## src/rtl/fullxor_sched.sv

```systemverilog
// Arbitrates masked operands onto a shared full-XOR datapath.
// Gathers fresh randomness per operation and scrubs shares afterwards.
module fullxor_sched #(
    parameter int K_WIDTH   = 32,
    parameter int N_SHARES  = 5,
    parameter int RANDNUM   = 5,
    parameter int N_REQ     = 2,
    parameter int TIMEOUT   = 7,
    parameter int MASKWIDTH = K_WIDTH * N_SHARES,
    parameter int ID_W      = (N_REQ > 1) ? $clog2(N_REQ) : 1
) (
    input  logic                         clk_i,
    input  logic                         rst_i,
    input  logic [N_REQ-1:0]             req_vld_i,
    output logic [N_REQ-1:0]             req_rdy_o,
    input  logic [N_REQ*MASKWIDTH-1:0]   req_x_i,
    input  logic                         rnd_vld_i,
    output logic                         rnd_rdy_o,
    input  logic [K_WIDTH-1:0]           rnd_i,
    output logic                         dp_dvld_o,
    output logic                         dp_ena_o,
    output logic [MASKWIDTH-1:0]         dp_x_o,
    output logic [K_WIDTH*RANDNUM-1:0]   dp_rnd_o,
    input  logic [K_WIDTH-1:0]           dp_z_i,
    input  logic                         dp_ovld_i,
    output logic                         rsp_vld_o,
    input  logic                         rsp_rdy_i,
    output logic [K_WIDTH-1:0]           rsp_z_o,
    output logic [ID_W-1:0]              rsp_id_o,
    output logic                         busy_o,
    output logic                         err_o
);

    localparam int CNT_MAX = (RANDNUM > TIMEOUT) ? RANDNUM : TIMEOUT;
    localparam int CNT_W   = $clog2(CNT_MAX + 1);
    localparam int RNDW    = K_WIDTH * RANDNUM;

    typedef enum logic [2:0] {
        S_IDLE,
        S_GATHER,
        S_ISSUE,
        S_WAIT,
        S_RESP
    } state_t;

    state_t               state;
    state_t               state_nxt;
    logic [ID_W-1:0]      ptr;
    logic [ID_W-1:0]      id_buf;
    logic [ID_W-1:0]      gnt_id;
    logic                 gnt_vld;
    logic [CNT_W-1:0]     cnt;
    logic [MASKWIDTH-1:0] x_buf;
    logic [RNDW-1:0]      rnd_buf;
    logic [K_WIDTH-1:0]   rsp_z;
    logic                 err;
    logic                 last_rnd;
    logic                 timed_out;

    function automatic logic [ID_W-1:0] wrap(input int v);
        return ID_W'(v % N_REQ);
    endfunction

    // Lowest offset from ptr wins, so scan downwards and let it overwrite.
    always_comb begin
        gnt_vld = 1'b0;
        gnt_id  = '0;
        for (int k = N_REQ - 1; k >= 0; k--) begin
            if (req_vld_i[wrap(int'(ptr) + k)]) begin
                gnt_vld = 1'b1;
                gnt_id  = wrap(int'(ptr) + k);
            end
        end
    end

    assign last_rnd  = (cnt == CNT_W'(RANDNUM - 1));
    assign timed_out = (cnt == CNT_W'(TIMEOUT - 1));

    always_comb begin
        state_nxt = state;
        req_rdy_o = '0;
        rnd_rdy_o = 1'b0;
        dp_dvld_o = 1'b0;
        dp_ena_o  = 1'b0;
        rsp_vld_o = 1'b0;
        unique case (state)
            S_IDLE: begin
                if (gnt_vld) begin
                    req_rdy_o[gnt_id] = 1'b1;
                    state_nxt         = S_GATHER;
                end
            end
            S_GATHER: begin
                rnd_rdy_o = 1'b1;
                if (rnd_vld_i && last_rnd) state_nxt = S_ISSUE;
            end
            S_ISSUE: begin
                dp_dvld_o = 1'b1;
                dp_ena_o  = 1'b1;
                state_nxt = S_WAIT;
            end
            S_WAIT: begin
                dp_ena_o = 1'b1;
                if (dp_ovld_i)      state_nxt = S_RESP;
                else if (timed_out) state_nxt = S_IDLE;
            end
            S_RESP: begin
                rsp_vld_o = 1'b1;
                if (rsp_rdy_i) state_nxt = S_IDLE;
            end
            default: state_nxt = S_IDLE;
        endcase
    end

    always_ff @(posedge clk_i) begin
        if (rst_i) begin
            state   <= S_IDLE;
            ptr     <= '0;
            cnt     <= '0;
            x_buf   <= '0;
            rnd_buf <= '0;
            id_buf  <= '0;
            rsp_z   <= '0;
            err     <= 1'b0;
        end else begin
            state <= state_nxt;
            unique case (state)
                S_IDLE: begin
                    if (gnt_vld) begin
                        x_buf  <= req_x_i[int'(gnt_id)*MASKWIDTH +: MASKWIDTH];
                        id_buf <= gnt_id;
                        ptr    <= wrap(int'(gnt_id) + 1);
                        cnt    <= '0;
                    end
                end
                S_GATHER: begin
                    if (rnd_vld_i) begin
                        rnd_buf[int'(cnt)*K_WIDTH +: K_WIDTH] <= rnd_i;
                        cnt <= cnt + CNT_W'(1);
                    end
                end
                S_ISSUE: cnt <= '0;
                S_WAIT: begin
                    // Either exit wipes shares and mask material.
                    if (dp_ovld_i || timed_out) begin
                        x_buf   <= '0;
                        rnd_buf <= '0;
                        cnt     <= '0;
                        if (dp_ovld_i) rsp_z <= dp_z_i;
                        else           err   <= 1'b1;
                    end else begin
                        cnt <= cnt + CNT_W'(1);
                    end
                end
                default: ;
            endcase
        end
    end

    assign dp_x_o   = x_buf;
    assign dp_rnd_o = rnd_buf;
    assign rsp_z_o  = rsp_z;
    assign rsp_id_o = id_buf;
    assign busy_o   = (state != S_IDLE);
    assign err_o    = err;

endmodule

```

## config.mk

```make
export PLATFORM = ihp-sg13g2
export DESIGN_NAME = fullxor_sched
export DESIGN_NICKNAME = d
export VERILOG_FILES = /design/src/rtl/fullxor_sched.sv
export SDC_FILE = /design/constraint.sdc
export NUM_CORES = 1
export LEC_CHECK = 0
export ABC_AREA = 1
export BUFFER_PORTS_ARGS = -buffer_cell sg13g2_buf_2
export CORE_UTILIZATION = 41
export CTS_CLUSTER_SIZE = 4
export DETAILED_ROUTE_END_ITERATION = 8
export PLACE_DENSITY_LB_ADDON = 0.12
export SLEW_MARGIN = 20
export SYNTH_ARGS = -nofsm -noshare
export SYNTH_HDL_FRONTEND = slang
export SYNTH_SLANG_ARGS = --single-unit
export TNS_END_PERCENT = 10
```

## constraint.sdc

```tcl
create_clock -name clk_i -period 1.85 [get_ports clk_i]
set_input_delay 0.37 -clock clk_i [delete_from_list [all_inputs] [get_ports clk_i]]
set_output_delay 0.37 -clock clk_i [all_outputs]
set_load 0.01 [all_outputs]
```

==> results of run 1 <==
==> worst min-delay path, cell delays in order <==
cell and delay, ns:
buf_2 0.06, o21ai_1 0.08, a21oi_1 0.03
==> worst min path at each step <==
stage | start | endpoint | cells past startpoint
2_1_floorplan | ptr | ptr | 2
6_report | dp_z_i[27] | rsp_z_o[27] | 3
5_1_grt | dp_z_i[19] | rsp_z_o[19] | 3
4_1_cts | dp_z_i[27] | rsp_z_o[27] | 3
3_3_place_gp | rsp_z_o[15] | rsp_z_o[15] | 2
3_5_place_dp | rsp_z_o[15] | rsp_z_o[15] | 2
==> flip-flops by register name, summed over array words and instances (netlist names) <==
register  count
rsp_z_o      32
err_o         1
cnt           3
dp_x_o      160
ptr           1
rsp_id_o      1
state         3
dp_rnd_o    160
==> routing by layer <==
metal	GRT usage (%)	vias up	wire, um
Metal1	-	10235	-
Metal2	30.92	9346	54450
Metal5	0	-	43
Metal4	0.3486	10	4255
Metal3	22.22	564	52990
==> logic make-up (layout without fill, tap and decap cells) <==
logic type,Yosys count,after routing,share of synthesized area [%]
buf+inv,307,1290,9.420
simple gates,1056,1056,25.63
compound gates,559,559,14.48
flops,361,361,50.45
other cells,1,361,0.02070
==> power by group <==
group	switching [W]	internal, W	total, W
combinational	0.00558	0.00382	0.00939
sequential	0.000762	0.0132	0.0139
clock	0.00328	0.00883	0.0121
==> cells in the final DEF, fill, tap and decap left out <==
cell type  Yosys  routed
nand3_1       12      12
nor2_1       177     177
a21oi_1      202     202
inv_1         49      50
nand2_2        3       3
nand2b_1     165     165
nand4_1      160     160
tiehi          1     361
inv_2          1       2
nand2_1      338     338
a21oi_2        1       1
buf_16        10     113
buf_2         52     799
nor2b_2       11      11
buf_8         31      11
o21ai_1      356     356
nor2b_1      186     186
buf_1        138     297
dfrbpq_1     361     361
nor2_2         1       1
nor3_1         3       3
buf_4         24      16
inv_4          2       2
==> per-stage QoR <==
step	cell area [um^2]	hold slack (ns)	instances	util, %
final	49690	0.2406	3627	59.27
after global routing	49690	0.1942	3627	59.27
after CTS	49690	0.1857	3627	59.27
after detailed placement	44560	0.2776	3512	53.14
after global placement	44560	0.2745	3512	53.14
after floorplan	37670	0.2853	2644	-
==> area by class of cell <==
type	instances	area (um^2)
clock buffers	113	5126
clock inverters	2	12.70
fillers	4696	34150
inverters	52	295.7
multi-input cells	1615	14060
flip-flops and latches	361	17690
tie cells	361	2620
repair buffers	1123	9896
==> flow_metrics.tcl, run 1 <==
set metrics [dict create \
    yosysTopAreaCell "dfrbpq_1" \
    max_freq_ghz 0.5979 \
    final_nets 4013 \
    routabilityCongestion 0.5941 \
    synth.most_common_cell "dfrbpq_1" \
    path_buf_inv 3 \
    grt_pass1_vias 20393 \
    grt_usage_pct 13.18 \
    p_per_area_nw_per_um2 713.3 \
    synthTopCellsByCount "dfrbpq_1 (361), o21ai_1 (356), nand2_1 (338), a21oi_1 (202), nor2b_1 (186)" \
    cap_violations 0 \
    hold_buffers 0 \
    die_height_um 327.4 \
    fanout_violations 1 \
    status "finished with violations" \
    post-place-ws_ns 0.1411 \
    critPathLaunchType "flip-flop" \
    max_slew_margin_pct 84.08 \
    finalCriticalPeriod_ns 1.672 \
    vias_per_cell 5.557 \
    clockBufferDepth 3 \
    synth_area_leaders "dfrbpq_1 (50%), o21ai_1 (9.2%), nand2_1 (7.0%)" \
    cp.depth 10 \
    startpoint "state[2]" \
    vias 20155 \
    path_delay_family "simple AND/OR/NAND/NOR gates" \
    critical_path_peak_fanout 8 \
    totalWireLength_mm 111.7 \
    critical_path_arrival_ns 1.89 \
    first_pass_iters 5 \
    slowest_stage "dfrbpq_1" \
    hp-class "primary input to flip-flop" \
    postCtsResizedCells 0 \
    portBuffers 751 \
    cp-endpoint "dp_x_o[37]" \
    worstPathRequired_ns 2.07 \
    ioPinCount 752 \
    vdd_drop_max_mv 48.47 \
    finalCritPeriodShare_pct 90.40 \
    worstMarginPinSlew_ns 0.3993 \
    fin_tns_setup_ns 0 \
    r2r_slack_ns 0.18 \
    setup_ws_ns 0.1776 \
    drive_gt1_share_pct 26.44 \
    taps 0 \
    synthCells 2284 \
    total_power_w 0.03545 \
    cts_buffers 108 \
    grt_pass1_wl_mm 158.5 \
    cp_cell_sequence "nor2_1 > nand2_2 > nand2_1 > nand2b_1 > nor2b_2 > buf_4 > buf_2 > buf_1 > o21ai_1 > nor2b_1" \
    reg2reg_to "dp_x_o[37]" \
    clock_sinks 361 \
    yosysTopAreaCellShare_pct 50.45 \
    dieArea_um2 107200 \
    synth.avg_cell_area_um2 15.35 \
    ys_ff_latch 361 \
    yosysUniqueCellTypes 23 \
    antenna_found_initial 0 \
    finalClockSkew_ns 0.006989 \
    rsz0062_at_grt "no" \
    critPathCaptureType "flip-flop" \
    rows 76 \
    postCtsSetupBuffers 0 \
    die_w_um 327.4 \
    p_leak_nw 2459 \
    clkSlewWorstSetupHoldPaths_ns 0.02 \
    core_um2 83840 \
    syn_area_um2 35050 \
    hold_viol_final 0 \
    htree_levels 4 \
    root_buffer "buf_16" \
    yosys_warnings 1 \
    drtIter0Drc 1302 \
    reg2reg_depth 10 \
    insertion_delay_ns 0.33 \
    start_util_pct 41.81 \
    ys.flop_type "dfrbpq_1" \
    violations "fanout limit" \
    grt_start_max_net_pins 17 \
    drc_errors 0 \
    ant_nets 0 \
    wl_per_cell_um 30.81 \
    max_stage_delay_ns 0.23 \
    finalSetupViolCount 0 \
    overflow 0 \
    r2r_start "state[2]" \
    critical_path_class "flip-flop to flip-flop" \
    hpwlAfterDp_mm 93.05 \
    yosysSeqAreaShare_pct 50.45 \
    n_antenna_cell 0 \
    syn2layout_area_growth_pct 41.77 \
    cts_tree "built" \
    maxSlewViolCount 0 \
]
Power figures use the tool's default switching activity.
==> run 2: changes to the inputs <==
Settings changed: REMOVE_ABC_BUFFERS set to 1.
==> run 2 against run 1 <==
Against the previous run:
- largest power group unchanged
- the flow still finishes with violations (fanout limit)
- worst hold slack hardly changed
- highest routed layer unchanged
- cell count fell by 0.33%
- largest cell class unchanged
- flip-flop and latch count is the same
- combinational power decreased by 1%
- non-clock buffer count fell by 12
- register-to-register slack got worse by 0.03 ns
- critical path type unchanged
- critical endpoint is now dp_x_o[79]
- final area decreased by 0.49%
==> flow_metrics.tcl, run 2 (synthesis gave the netlist of run 1 again) <==
set metrics [dict create \
    finalCritPeriodShare_pct 92.09 \
    ioPinCount 752 \
    grt_usage_pct 13.00 \
    wl_per_cell_um 30.16 \
    htree_levels 4 \
    p_per_area_nw_per_um2 714.5 \
    use_metal3_pct 22.37 \
    drc_errors 0 \
    hold_viol_final 0 \
    critPathCaptureType "flip-flop" \
    cts_buffers 108 \
    core_um2 83840 \
    die_height_um 327.4 \
    grt_pass1_vias 21078 \
    syn2layout_area_growth_pct 41.07 \
    critical_path_arrival_ns 1.92 \
    grt_start_max_net_pins 17 \
    finalCriticalPeriod_ns 1.704 \
    worstPathRequired_ns 2.06 \
    clockBufferDepth 3 \
    hold_start "rst_i" \
    critPathLaunchType "flip-flop" \
    final_common_cell "buf_2" \
    path_common_cell "buf_1" \
    hp-class "primary input to flip-flop" \
    path_buf_inv 6 \
    r2r_start "state[2]" \
    violations "fanout limit" \
    vias 20012 \
    hpwlAfterDp_mm 90.23 \
    insertion_delay_ns 0.34 \
    first_pass_iters 5 \
    n_antenna_cell 0 \
    finalClockSkew_ns 0.02426 \
    die_w_um 327.4 \
    clock_sinks 361 \
    antenna_found_initial 0 \
    startpoint "state[2]" \
    rsz0062_at_grt "no" \
    final_nets 4001 \
    max_freq_ghz 0.5870 \
    vias_per_cell 5.536 \
    clkSlewWorstSetupHoldPaths_ns 0.02 \
    cap_violations 0 \
    post-place-ws_ns -0.02535 \
    grt_use_metal4_pct 0.3248 \
    slowest_stage "dfrbpq_1" \
    worstMarginPinSlew_ns 0.5017 \
    path_delay_family "simple AND/OR/NAND/NOR gates" \
    cp_cell_sequence "inv_4 > nand3_1 > nor2_2 > nand2_2 > nor2b_2 > buf_8 > buf_8 > buf_1 > buf_1 > buf_1 > o21ai_1 > nor2b_1" \
    cts_tree "built" \
    setup_ws_ns 0.1464 \
    max_slew_margin_pct 79.99 \
    vdd_drop_max_mv 15.09 \
    rows 76 \
    critical_path_class "flip-flop to flip-flop" \
    routabilityCongestion 0.6661 \
    status "finished with violations" \
    overflow 0 \
    grt_util_metal2_pct 29.94 \
    maxSlewViolCount 0 \
    start_util_pct 41.81 \
    fanout_violations 1 \
    p_leak_nw 2466 \
    portBuffers 751 \
    root_buffer "buf_16" \
    dieArea_um2 107200 \
    final_cell_mix "buf_2 (782), dfrbpq_1 (361), tiehi (361), o21ai_1 (356), nand2_1 (338)" \
    grt.busiest_layer "Metal2" \
    holdWs_ns 0.2405 \
    drive_gt1_share_pct 25.75 \
    total_power_w 0.03533 \
    taps 0 \
    grt_pass1_wl_mm 157.4 \
    finalSetupViolCount 0 \
    max_stage_delay_ns 0.23 \
    totalWireLength_mm 109.0 \
    ant_nets 0 \
    critical_path_peak_fanout 8 \
    drtIter0Drc 1152 \
]
-- run 2: through the flow --
stage	cells	utilization (%)	area (um^2)	TNS (ns)
2_1_floorplan	2389	-	34660	-1647.24
3_3_place_gp	3496	52.78	44250	0
3_5_place_dp	3497	52.79	44260	-0.06276
4_1_cts	3615	58.97	49440	0
5_1_grt	3615	58.98	49450	0
6_report	3615	58.98	49450	0
-- run 2: worst paths after layout --
check / endpoint / slack (ns) / depth (start not counted)
setup / recovery: dp_x_o[79] / 0.15 / 12
hold / removal: dp_rnd_o[95] / 0.24 / 2
setup reg to reg: dp_x_o[79] / 0.15 / 12
hold reg to reg: rsp_z_o[21] / 0.29 / 2
-- run 2: repair_timing --
item                       CTS  global route
gates resized for setup      0             3
hold buffers                 0             0
setup endpoints to repair    3            15
setup buffers                3             0
-- run 2: worst reg2reg max path, delay by kind of cell (launching register included) --
family / cells / stage delay (ns)
and+or+nand+nor: 5 / 0.66
buffers and inverters: 6 / 0.56
DFF: 1 / 0.23
AOI/OAI and AO/OA: 1 / 0.13
-- run 2: power by group --
group	switching, W	internal [W]	total, W
logic	0.00556	0.00373	0.00929
clock network	0.00325	0.00883	0.0121
registers	0.000783	0.0132	0.0140
-- run 2: routing by layer --
| metal | routed length [um] | vias to the layer above | share of wire [%] |
|---|---|---|---|
| Metal1 | - | 10189 | - |
| Metal2 | 52930 | 9319 | 49 |
| Metal3 | 52100 | 489 | 48 |
| Metal4 | 3914 | 15 | 3.6 |
| Metal5 | 79 | - | 0.072 |
-- run 2: layout make-up --
cell class              instances  area [um^2]
multi-input cells            1615        14060
tie cells                     361         2620
inverters                      52        295.7
fillers                      4672        34390
clock buffers                 113         5126
repair buffers               1111         9653
clock inverters                 2        12.70
flip-flops and latches        361        17690
